## config.mk

```make
export PLATFORM = asap7
export DESIGN_NAME = ddr_pixel_serializer
export DESIGN_NICKNAME = d
export VERILOG_FILES = /design/src/rtl/ddr_pixel_serializer.sv
export SDC_FILE = /design/constraint.sdc
export NUM_CORES = 1
export LEC_CHECK = 0
export BUFFER_PORTS_ARGS = -buffer_cell BUFx2_ASAP7_75t_R
export CAP_MARGIN = 20
export CORE_AREA = 1 1 8.3 12.1
export CORNER = TC
export DETAILED_ROUTE_END_ITERATION = 8
export DIE_AREA = 0 0 9.3 13.1
export PLACE_DENSITY_LB_ADDON = 0.1
export SLEW_MARGIN = 40
export SYNTH_ARGS = -nofsm -noshare
export SYNTH_HDL_FRONTEND = slang
export SYNTH_SLANG_ARGS = --single-unit
export TNS_END_PERCENT = 20
```

## constraint.sdc

```tcl
# times in ps, capacitances in fF
create_clock -name clk -period 485 [get_ports clk]
set_input_delay 48.5 -clock clk [delete_from_list [all_inputs] [get_ports clk]]
set_output_delay 48.5 -clock clk [all_outputs]
set_load 1 [all_outputs]
```

## src/rtl/ddr_pixel_serializer.sv

```systemverilog
// Byte-stream to DDR bit-pair serializer: a 2-entry input FIFO feeding a shift
// register that emits one MSB-first bit pair per clk into a two-bit DDR output cell.
module ddr_pixel_serializer #(
    parameter int   DATA_W     = 8,
    parameter logic IDLE_LEVEL = 1'b0
) (
    input  logic              clk,
    input  logic              rst_n,
    input  logic              en,
    input  logic [DATA_W-1:0] s_data,
    input  logic              s_valid,
    output logic              s_ready,
    input  logic              blank,
    output logic [1:0]        ddr_din,
    output logic              busy,
    output logic              underrun,
    output logic [7:0]        underrun_cnt,
    input  logic              clr_underrun
);

    localparam int SLOTS = DATA_W / 2;
    localparam int CNT_W = (SLOTS > 1) ? $clog2(SLOTS) : 1;
    localparam logic [CNT_W-1:0] LAST_SLOT = CNT_W'(SLOTS - 1);
    localparam logic [1:0] IDLE_PAIR = {IDLE_LEVEL, IDLE_LEVEL};

    typedef enum logic {
        IDLE  = 1'b0,
        SHIFT = 1'b1
    } state_t;

    state_t             state, state_next;
    logic [DATA_W-1:0]  shreg, shreg_next;
    logic [CNT_W-1:0]   cnt, cnt_next;
    logic [1:0]         ddr_next;
    logic               underrun_next;

    logic [DATA_W-1:0]  buf_mem [2];
    logic               wr_ptr, rd_ptr;
    logic [1:0]         fill;
    logic               active;
    logic               push, pop, do_load;
    logic [DATA_W-1:0]  head;

    // Handshake: a byte transfers on a clk edge where s_valid & s_ready are both
    // high. s_ready depends only on registered state and en, never on a same-cycle
    // pop, so a full buffer refuses a push even on the edge that drains it.
    assign s_ready = active & en & (fill != 2'd2);
    assign push    = s_valid & s_ready;
    assign head    = buf_mem[rd_ptr];
    assign busy    = (state == SHIFT) | (fill != 2'd0);

    // ddr_din[0] carries the earlier (more significant) bit of the pair.
    function automatic logic [1:0] top_pair(input logic [DATA_W-1:0] d);
        return {d[DATA_W-2], d[DATA_W-1]};
    endfunction

    always_comb begin
        state_next    = state;
        shreg_next    = shreg;
        cnt_next      = cnt;
        ddr_next      = ddr_din;
        underrun_next = 1'b0;
        do_load       = 1'b0;
        pop           = 1'b0;

        if (!en) begin
            state_next = IDLE;
            shreg_next = '0;
            cnt_next   = '0;
            ddr_next   = IDLE_PAIR;
        end else begin
            case (state)
                IDLE: begin
                    if (fill != 2'd0) begin
                        do_load = 1'b1;
                    end else begin
                        ddr_next = IDLE_PAIR;
                    end
                end
                SHIFT: begin
                    if (cnt != LAST_SLOT) begin
                        ddr_next   = blank ? IDLE_PAIR : top_pair(shreg);
                        shreg_next = shreg << 2;
                        cnt_next   = cnt + CNT_W'(1);
                    end else if (fill != 2'd0) begin
                        do_load = 1'b1;
                    end else begin
                        // Stream broke after the last pair of a byte.
                        ddr_next      = IDLE_PAIR;
                        underrun_next = 1'b1;
                        state_next    = IDLE;
                    end
                end
                default: begin
                    state_next = IDLE;
                    ddr_next   = IDLE_PAIR;
                end
            endcase

            if (do_load) begin
                ddr_next   = blank ? IDLE_PAIR : top_pair(head);
                shreg_next = head << 2;
                cnt_next   = '0;
                pop        = 1'b1;
                state_next = SHIFT;
            end
        end
    end

    always_ff @(posedge clk or negedge rst_n) begin
        if (!rst_n) begin
            state    <= IDLE;
            shreg    <= '0;
            cnt      <= '0;
            ddr_din  <= IDLE_PAIR;
            underrun <= 1'b0;
            active   <= 1'b0;
        end else begin
            state    <= state_next;
            shreg    <= shreg_next;
            cnt      <= cnt_next;
            ddr_din  <= ddr_next;
            underrun <= underrun_next;
            active   <= 1'b1;
        end
    end

    always_ff @(posedge clk or negedge rst_n) begin
        if (!rst_n) begin
            fill       <= 2'd0;
            wr_ptr     <= 1'b0;
            rd_ptr     <= 1'b0;
            buf_mem[0] <= '0;
            buf_mem[1] <= '0;
        end else if (!en) begin
            fill   <= 2'd0;
            wr_ptr <= 1'b0;
            rd_ptr <= 1'b0;
        end else begin
            if (push) begin
                buf_mem[wr_ptr] <= s_data;
                wr_ptr          <= ~wr_ptr;
            end
            if (pop) begin
                rd_ptr <= ~rd_ptr;
            end
            case ({push, pop})
                2'b10:   fill <= fill + 2'd1;
                2'b01:   fill <= fill - 2'd1;
                default: fill <= fill;
            endcase
        end
    end

    // Clear wins over a same-edge increment; the pulse itself is unaffected.
    always_ff @(posedge clk or negedge rst_n) begin
        if (!rst_n) begin
            underrun_cnt <= 8'd0;
        end else if (clr_underrun) begin
            underrun_cnt <= 8'd0;
        end else if (underrun_next && (underrun_cnt != 8'hFF)) begin
            underrun_cnt <= underrun_cnt + 8'd1;
        end
    end

endmodule
```

# Word level (Yosys, flattened, before mapping)
# Cells that the tools add are included.
# totals
reg_bits	43
inputBits	14
word_cells	87
output_inout_bits	13
# op_classes
n_eq_ne	10
n_addsub	4
muxes	43
n_reduce_logical	6
magnitude_cmp	3
n_bitwise	9
# ops
op	n
8-bit two-way mux	10
2-bit two-way mux	11
1-bit two-way mux	17
16-bit bitwise mux	1
3-bit by 1-bit inequality test with 1-bit output, second input constant	3
8-bit by 1-bit adder with 8-bit output, second input constant	1
8-bit demux with 1-bit select	1
8-bit inequality test, second input constant	1
2-bit case mux with 2 select lines	2
2-bit by 1-bit adder with 2-bit output, second input constant	2
2-bit greater-or-equal comparator, second input constant	2
2-bit by 1-bit inequality test with 1-bit output, second input constant	2
2-bit inequality test, second input constant	2
1-bit inverter with 2-bit output	2
2-bit AND reduction	2
2-bit nonzero test	2
1-bit AND	3
1-bit inverter	3
2-bit by 1-bit equality test with 1-bit output, second input constant	1
2-bit equality test, second input constant	1
1-bit logical AND	2
2-bit by 1-bit less-than comparator with 1-bit output, second input constant	1
1-bit case mux with 2 select lines	1
2-bit by 1-bit subtractor with 2-bit output, second input constant	1
1-bit bitwise OR	1

# Longest topological paths before layout
# Gate-level depths: netlist (run 1).
# depth
word_depth	10
ltp_mapped	5
ltp_nobuf	5

# Worst setup path after synthesis (run 1)
# OpenSTA, ideal clock, no wires.
# synth_timing
path_type	register to register
startpoint	register fill[0]
endpoint	register underrun_cnt[1]
t_arrival_ps	242.4
period_less_slack_ps	261.1
stages_incl_launch_ff	6
n_path_buf	0
slack_ps	223.9
t_required_ps	466.3
setup_ps	18.7
cell_sequence	DFFASRHQNx1 -> NAND2x2 -> OR5x2 -> INVx5 -> AND5x1 -> AO21x2
# synth_via
elab_chain_cells	7
# synth_lines
item	line_no	rtl
start: declaration	39	logic [1:0] fill;
start signal: assignment	148	2'b10: fill <= fill + 2'd1;
start signal: assignment	149	2'b01: fill <= fill - 2'd1;
start signal: assignment	150	default: fill <= fill;
2-bit nonzero test	85	end else if (fill != 2'd0) begin
1-bit two-way mux	85	
1-bit two-way mux	81	if (cnt != LAST_SLOT) begin
1-bit two-way mux	72	case (state)
1-bit two-way mux	66	if (!en) begin
net underrun_next	35	logic underrun_next;
1-bit logical AND	161	end else if (underrun_next && (underrun_cnt != 8'hFF)) begin
2-bit nonzero test (no source line)	--	
end signal: assignment	162	underrun_cnt <= underrun_cnt + 8'd1;
end: declaration	17	output logic [7:0] underrun_cnt,
# The timed path passes the listed nets, and every way through them passes these cells.
# A chain may end at the register's enable or synchronous reset.

# Worst setup path after layout (run 1)
# layout_timing
startpoint	register fill[0]
endpoint	output s_ready
# layout_via
elab_chain_cells	2
# layout_lines
item	line_no	rtl
2-bit inequality test	47	assign s_ready = active & en & (fill != 2'd2);
1-bit AND	47	
end: declaration	12	output logic s_ready,
# Every way passes these cells.

==> results by stage, run 1 <==
Critical path:
- The data arrival time at the worst-slack endpoint is around 270 ps.
- The largest fanout on the critical path is 20.
- The class of the most critical setup path is reg -> out.
- At the worst endpoint, the required time is between 400 and 500 ps.
- The critical path's slowest cell is DFFASRHQNx1.
- The largest single stage delay on the critical path is approximately 88 ps.
- The startpoint type of the worst setup path is a flop.
- Walking the worst path, the cells encountered are INVx1 > OA211x2 > BUFx2.
- The critical path capture point type is a primary output.

CTS:
- The number of gates resized after CTS is 0.
- The clock drives between 40 and 50 sinks.
- The clock buffer count from CTS is 5.
- The CTS tree is done.
- The clock root buffer is BUFx4.
- Clock-pin slew was measured on the worst setup and hold paths at between 20 and 25 ps.
- For the worst-skew pair, the clock arrives at the later sink with an insertion delay of about 57 ps.
- The number of setup buffers added after CTS is 0.
- The buffer depth of the longest clock path is 2.
- The post-cts hold buffer count is 0.
- The deepest level of the CTS H-tree is 2.

Timing:
- Dividing the final minimum period by the clock period gives 66.0%.
- Setup violations remaining at the end of the flow were counted as 0.
- Across the routed clock network, the largest skew measured is roughly 3.5 ps.
- Hold is met by 2.46 ps.
- Headroom to the max-slew limit came out at between 50% and 60%.
- Setup total negative slack on the finished layout was measured at 0 ps.
- For the pin with the worst max-slew slack, the measured transition is ~150 ps.
- After layout, the minimum clock period comes to 320 ps.
- Setup repair after global routing left no endpoint under its margin.
- The number of endpoints with negative hold slack in the final report was 0.
- The max-slew violation total from the final report is 0.
- Timing would allow up to roughly 3.1 GHz.

Synthesis:
- Sorting the synthesized cells by area gives the leading types as DFFASRHQNx1 (48%), OA211x2 (6.2%), AO21x1 (5.7%).
- The flip-flop and latch count after synthesis is 41.
- Summed over its instances, the top area cell type makes up slightly below 50% of the synthesized netlist area.
- The number of library cell types mapped by synthesis is 30.
- A synthesized cell averages around 0.14 um2.
- The synthesized design spends more area on one cell type than any other, namely DFFASRHQNx1.
- The sequential element share of the synthesized area is approximately half.
- The mapped cell area is 32.1 um2.
- The gate count after technology mapping is approximately 230.
- The number of warnings printed during yosys synthesis is 1.

Final layout:
- Counting the fill cells in the layout gives 457.
- The share of final-layout standard cells stronger than drive strength 1 is 27.0%.
- The layout overhead on the synthesized area is 19.6%.
- The net count of the finished layout is slightly above 300.
- The number of antenna diodes in the final layout is 0.

Route:
- Once detail routing completed, the nets flagged for antenna violations numbered 0.
- Wires add up to 612 um.
- The mean number of vias per cell is 5.90.
- The pre-antenna-repair detailed-routing pass consisted of 4 iterations.
- The DRC violation count after routing is 0.
- The total number of vias is 2202.
- The first routing iteration left 63 violations.
- The M4 wirelength from detailed routing is approximately 32 um.
- The wire length on M2 is between 200 and 250 um.
- The amount of wire on M3 after detailed routing is around 330 um.
- After detailed routing, the average wire length per cell comes to around 1.6 um.

Job:
- Across the run, the number of max-cap violations was 0.

Global routing:
- Entering global routing, the biggest net connects between 40 and 50 pins.
- The total overflow left after global routing is 0.
- The via count of the first global-routing pass is about 2100.
- The first global-routing pass estimated a little over 1 mm of wire.
- The total global-route track usage is 6.77%.

Floorplanning:
- Row generation in the floorplan step produced 40 rows.
- The core region is between 70 and 80 um2.
- The die footprint is ~120 um2.
- The initial utilization of the core area, before any placement, comes to about two fifths.
- The die boundary height is about 13 um.
- In this run the horizontal extent of the chip is 9.30 um.
- During I/O placement, the number of pins put on the boundary was 27.

Placed design:
- Routability-driven placement finished with a final weighted congestion of roughly 0.53.
- The final HPWL from detailed placement is 444 um.
- The number of port buffers is 26.

Power:
- The worst supply voltage drop on vdd is approximately 1.4 mV.
- The total power per unit cell area is around 4700 nW/um2.
- The leakage component of the power is between 20 and 30 nW.

Hold path:
- The min-delay analysis places its worst path in the category in -> reg.

Outcome:
- The run finished with clean final reports.
[kinds of logic (layout without fill, tap and decap cells)]
kind of cell              after synthesis  in the layout  share of synthesized area (%)
DFF                                    41             41                           48.4
and+or+nand+nor                        75             75                           22.7
buffers and inverters                  56             79                           9.17
AOI/OAI and AO/OA                      55             55                           19.1
other                                   1             42                          0.136
xor gates and xnor gates                1              1                          0.499
[stage by stage]
step / setup slack [ps] / cells / instance area [um2] / util [%] / power, mW
6_report: 165 / 373 / 38.4 / 49.2 / 0.180
4_1_cts: 166 / 370 / 38.0 / 48.6 / 0.180
3_3_place_gp: 192 / 362 / 37.1 / 47.5 / 0.117
2_1_floorplan: 224 / 270 / 33.9 / - / 0.110
5_1_grt: 153 / 373 / 38.4 / 49.2 / 0.187
3_5_place_dp: 189 / 362 / 37.1 / 47.5 / 0.117
[area by class of cell]
| cell class | count | area, um2 | share of cell area [%] |
|---|---|---|---|
| repair buffers | 29 | 2.35 | 6.11 |
| tie cells | 42 | 1.84 | 4.78 |
| well taps | 80 | 2.33 | 6.07 |
| inverters | 42 | 1.90 | 4.93 |
| multi-input cells | 131 | 13.6 | 35.4 |
| flip-flops and latches | 41 | 15.5 | 40.5 |
| clock buffers | 6 | 0.714 | 1.86 |
| clock inverters | 2 | 0.146 | 0.380 |
[layer usage]
metal / vias up / global-route usage (%) / share of wire [%]
M5: 0 / 2.28 / 2.9
M2: 1239 / 13.6 / 38
M3: 79 / 14.8 / 53
M1: 869 / - / -
M7: - / 0 / 0
M4: 15 / 2.30 / 5.2
M6: 0 / 0 / 0
[worst paths after layout]
check | from | to | slack [ps] | cells after the start
min reg2reg | buf_mem[0]$_DFFE_PN0P_ | buf_mem[0]$_DFFE_PN0P_ | 57 | 1
max in group asynchronous | rst_n | wr_ptr$_DFFE_PN0P_ | 411 | 3
min | clr_underrun | underrun_cnt[5]$_DFFE_PN0P_ | 2 | 2
max reg2reg | fill[0]$_DFFE_PN0P_ | underrun_cnt[1]$_DFFE_PN0P_ | 183 | 5
max | fill[0]$_DFFE_PN0P_ | s_ready | 165 | 3
min in group asynchronous | rst_n | fill[1]$_DFFE_PN0P_ | 6 | 2
[where the power goes]
part	switching [mW]	total, mW	internal [mW]
sequential	0.00605	0.0838	0.0777
clock	0.0352	0.0642	0.0290
combinational	0.0176	0.0317	0.0140
[flip-flops by register name, summed over array words and instances, names as in the netlist]
register	count
buf_mem	16
underrun	1
state	1
cnt	2
active	1
ddr_din	2
wr_ptr	1
fill	2
shreg	6
underrun_cnt	8
rd_ptr	1
[synthesized netlist by cell type, drive strengths merged]
cell type,number
OR5,6
OR4,2
AND5,2
NOR3,1
AND2,7
AND4,17
NAND2,12
INV,42
AOI211,1
DFFASRHQN,41
OA22,1
OR2,2
OR3,5
XNOR2,1
BUF,14
NOR2,12
AO21,23
AND3,8
OA211,17
NAND3,1
AO31,3
TIEHI,1
AOI21,3
OA21,6
AO221,1
[cell usage in the layout (no fill, tap or decap), types with 2 or more instances in the layout]
cell type    synthesis  routed
INVx3                0       2
AND4x1              17      17
AO21x2               2       2
AND2x2               7       7
BUFx2               12      27
AOI21x1              3       3
AND5x1               2       2
DFFASRHQNx1         41      41
AO31x2               3       3
NOR2x1              12      12
OR5x1                5       5
BUFx4                0       5
OA21x2               6       6
TIEHIx1              1      42
AO21x1              21      21
OR4x1                2       2
OR2x2                2       2
OR3x1                5       5
INVx1               41      41
OA211x2             17      17
AND3x1               8       8
NAND2x1             11      11
[critical path, delay by kind of cell (launching register included)]
kind / cells / cell delay [ps]
AOI/OAI and AO/OA: 1 / 59
DFF: 1 / 88
buffers and inverters: 2 / 61
Note: power is estimated with default switching activity, not from simulation.
==> run 2: changes to the inputs <==
==> constraint.sdc (replaced) <==
# times in ps, capacitances in fF
create_clock -name clk -period 310 [get_ports clk]
set_input_delay 31 -clock clk [delete_from_list [all_inputs] [get_ports clk]]
set_output_delay 31 -clock clk [all_outputs]
set_load 1 [all_outputs]
==> results by stage, run 2 (synthesis results as in run 1) <==
Global routing:
- The total global-route track usage is 6.90% (+0.13 points).
- The M4 usage was 2.17% (-0.13 points).
- The M2 demand-to-capacity share in global routing came to 12.6% (-1.0 points).
- The most heavily used metal layer in global routing is M3.
- The M3 routing resource usage after global routing was 16.3% (+1.5 points).
- The remaining global-route overflow came to 0 (unchanged).
- The pin count of the biggest net entering global routing is 42 (unchanged).
- The via count of the first global-routing pass is 2204 (+3.0%).
- The global-route wire length before repair was 1.03 mm (+0.39%).

Outcome:
- The run finished with clean final reports.

Floorplanning:
- The die width is 9.30 um (unchanged).
- The number of cell rows came to 40 (unchanged).
- The die footprint was 122 um2 (unchanged).
- The initial core utilization is 41.1% (unchanged).
- The area of the core came to 78.1 um2 (unchanged).
- The die boundary height is 13.1 um (unchanged).
- The I/O pin total is 27 (unchanged).

Placed design:
- The routability-driven placement congestion ratio is 0.544 (+2.5%).
- The total cell area at the placement stage was 37.6 um2 (+1.4%).
- The worst setup timing slack at the placement stage is 41.6 ps (-148 ps).
- The final HPWL from detailed placement is 458 um (+3.1%).
- The number of port buffers was 26 (unchanged).

Route:
- The violation count after the first detailed-route iteration came to 28 (-56%).
- The DRC violation count after routing came to 0 (unchanged).
- The wire length after detailed routing is 654 um (+6.9%).
- The mean number of vias per cell is 6.04 (+2.3%).
- The total number of vias is 2312 (+5.0%).
- The number of nets with antenna violations after routing is 0 (unchanged).
- The first-pass detailed-route iteration total is 2 (-2).
- The routed wirelength normalized by instance count is 1.71 um (+4.1%).

CTS:
- The CTS tree is done.
- The CTS clock-pin slew for the worst setup and hold paths was 23 ps (-2 ps).
- The clock root buffer is BUFx4.
- The deepest level of the CTS H-tree is 2 (unchanged).
- The buffer depth of the longest clock path was 2 (unchanged).
- The number of clock sinks was 41 (unchanged).
- The clock latency on the worst-skew pair came to 56 ps (about the same).
- The number of gates resized after CTS is 0 (unchanged).
- The clock buffer count from CTS came to 5 (unchanged).

Critical path:
- The critical path capture point type is a primary output.
- The worst flop-to-flop path endpoint is underrun_cnt[1]$_DFFE_PN0P_.
- The worst register-to-register path begins at fill[1]$_DFFE_PN0P_.
- The critical path ends at s_ready.
- The largest fanout on the critical path was 19 (-5.0%).
- The class of the most critical setup path is reg -> out.
- The signal on the critical path passes through INVx1 > OA211x2 > BUFx3 > BUFx2.
- The most critical setup path has its startpoint at fill[0]$_DFFE_PN0P_.
- The worst endpoint required time is 279 ps (-157 ps).
- The data arrival time at the worst-slack endpoint is 268 ps (-4 ps).
- The startpoint type of the worst setup path is a flop.
- The number of cells on the worst reg-to-reg path came to 5 (unchanged).
- The flop-to-flop setup slack came to 39 ps (-144 ps).
- The critical path's slowest cell is DFFASRHQNx1.
- The highest cell delay on the worst timing path came to 83 ps (-5 ps).

Timing:
- Counting I/O delays and the setup requirement, the final critical path takes between 200 and 300 ps.
- The headroom to the max-slew limit was 67.4% (+15 points).
- The setup skew after layout is 3.09 ps (-0.367 ps).
- The final count of negative-setup-slack endpoints is 0 (unchanged).
- The max-slew violation total from the final report is 0 (unchanged).
- The maximum frequency from static timing analysis is 3.35 GHz.
- Setup repair after global routing left no endpoint under its margin.
- The number of endpoints with negative hold slack in the final report is 0 (unchanged).
- The transition time at the pin with the least slew margin is 104 ps (-49.2 ps).
- The final-layout setup total negative slack is 0 ps (unchanged).
- The setup slack after layout was 11.3 ps (-153 ps).
- Of the available clock period, the critical path in the final layout requires between 90% and 100%.
- The final worst hold slack is 2.63 ps (+0.161 ps).

Final layout:
- The leading cell type in the layout, fill and taps excluded is TIEHIx1.
- The register bank with the most flops is buf_mem.
- The count of inserted antenna diode cells is 0 (unchanged).
- The net count of the finished layout came to 316 (+3.3%).
- The area growth from synthesis to layout is 21.9%.
- The total of fill cells in the finished design was 479 (+4.8%).
- The post-route cell area was 39.2 um2 (+2.0%).
- The largest registers in the layout are buf_mem (16), underrun_cnt (8), shreg (6).
- The share of final-layout standard cells stronger than drive strength 1 is 29.4% (+2.4 points).
- The post-route core utilization is 50.1% (+0.97 points).
- In the layout the commonest cells are TIEHIx1 (42), INVx1 (41), DFFASRHQNx1 (41).
- The number of flip-flops in the largest register is 16 (unchanged).

Power:
- The total power per unit cell area is 6930 nW/um2 (+48%).
- The leakage component of the power came to 27.0 nW (+4.6%).
- The fraction of power spent switching nets is 32.1% (-0.71 points).
- The switching component of the power was 87.1 uW (+48%).
- The internal power contribution is 184 uW (+53%).
- The worst supply voltage drop on vdd is 2.05 mV (+48%).
- The sequential group share of total power is 47.8% (+1.2 points).
- The combinational power share was 19.7% (+2.1 points).
- The proportion of power drawn by the clock network is 32.5% (-3.3 points).

Hold path:
- The class of the tightest hold or removal check is in -> reg.
- The critical hold path startpoint is clr_underrun.

Job:
- The number of max-cap violations is 0 (unchanged).
## run 2: cell count changes in the layout (fill, tap and decap cells not counted)
cell    delta
INVx3      -2
BUFx6f     -1
BUFx2      +6
BUFx3      +7
## run 2: timing repair
item | CTS | global route
hold endpoints to repair | 1 | 9
hold buffers | 1 | 3
setup endpoints to repair | 0 | 1
setup buffers | 0 | 1
## run 2: worst min path at each step
| stage | end | slack, ps | cells past startpoint |
|---|---|---|---|
| floorplan | active$_DFF_PN0_ | 10 | 0 |
| global placement | underrun_cnt[5]$_DFFE_PN0P_ | 51 | 2 |
| detailed placement | underrun_cnt[5]$_DFFE_PN0P_ | 50 | 2 |
| CTS | underrun_cnt[5]$_DFFE_PN0P_ | 2 | 3 |
| global route | underrun_cnt[5]$_DFFE_PN0P_ | 1 | 3 |
| finish | underrun_cnt[5]$_DFFE_PN0P_ | 3 | 3 |
## run 2: area by class of cell
type	count	area, um2	area share (%)
clock buffer	8	0.729	1.86
sequential	41	15.5	39.7
tie	42	1.84	4.69
timing repair buffer	39	3.24	8.26
multi-input combinational	131	13.6	34.7
inverter	42	1.90	4.84
tap	80	2.33	5.95
## run 2: per-layer routing
metal	routed length, um	part of all wire [%]
M7	0	0
M4	44	6.7
M2	227	35
M3	363	56
M6	0	0
M5	18	2.8
## run 2: worst max-delay path: cells and delay by family (launching register included)
family / cells / cell delay, ps
buffers and inverters: 3 / 90
AOI/OAI and AO/OA: 1 / 35
DFF: 1 / 83
## run 2: metrics by stage
stage	cells	power, mW
6_report	383	0.272
3_3_place_gp	368	0.184
4_1_cts	377	0.271
3_5_place_dp	368	0.184
2_1_floorplan	270	0.172
5_1_grt	383	0.283
## run 2: power groups by stage
stage	Combinational, mW	Sequential [mW]	Clock (mW)
after floorplan	0.0397	0.132	0
after global placement	0.0505	0.133	0
after detailed placement	0.0506	0.133	0
after CTS	0.0512	0.130	0.0901
after global routing	0.0570	0.131	0.0952
final	0.0535	0.130	0.0882
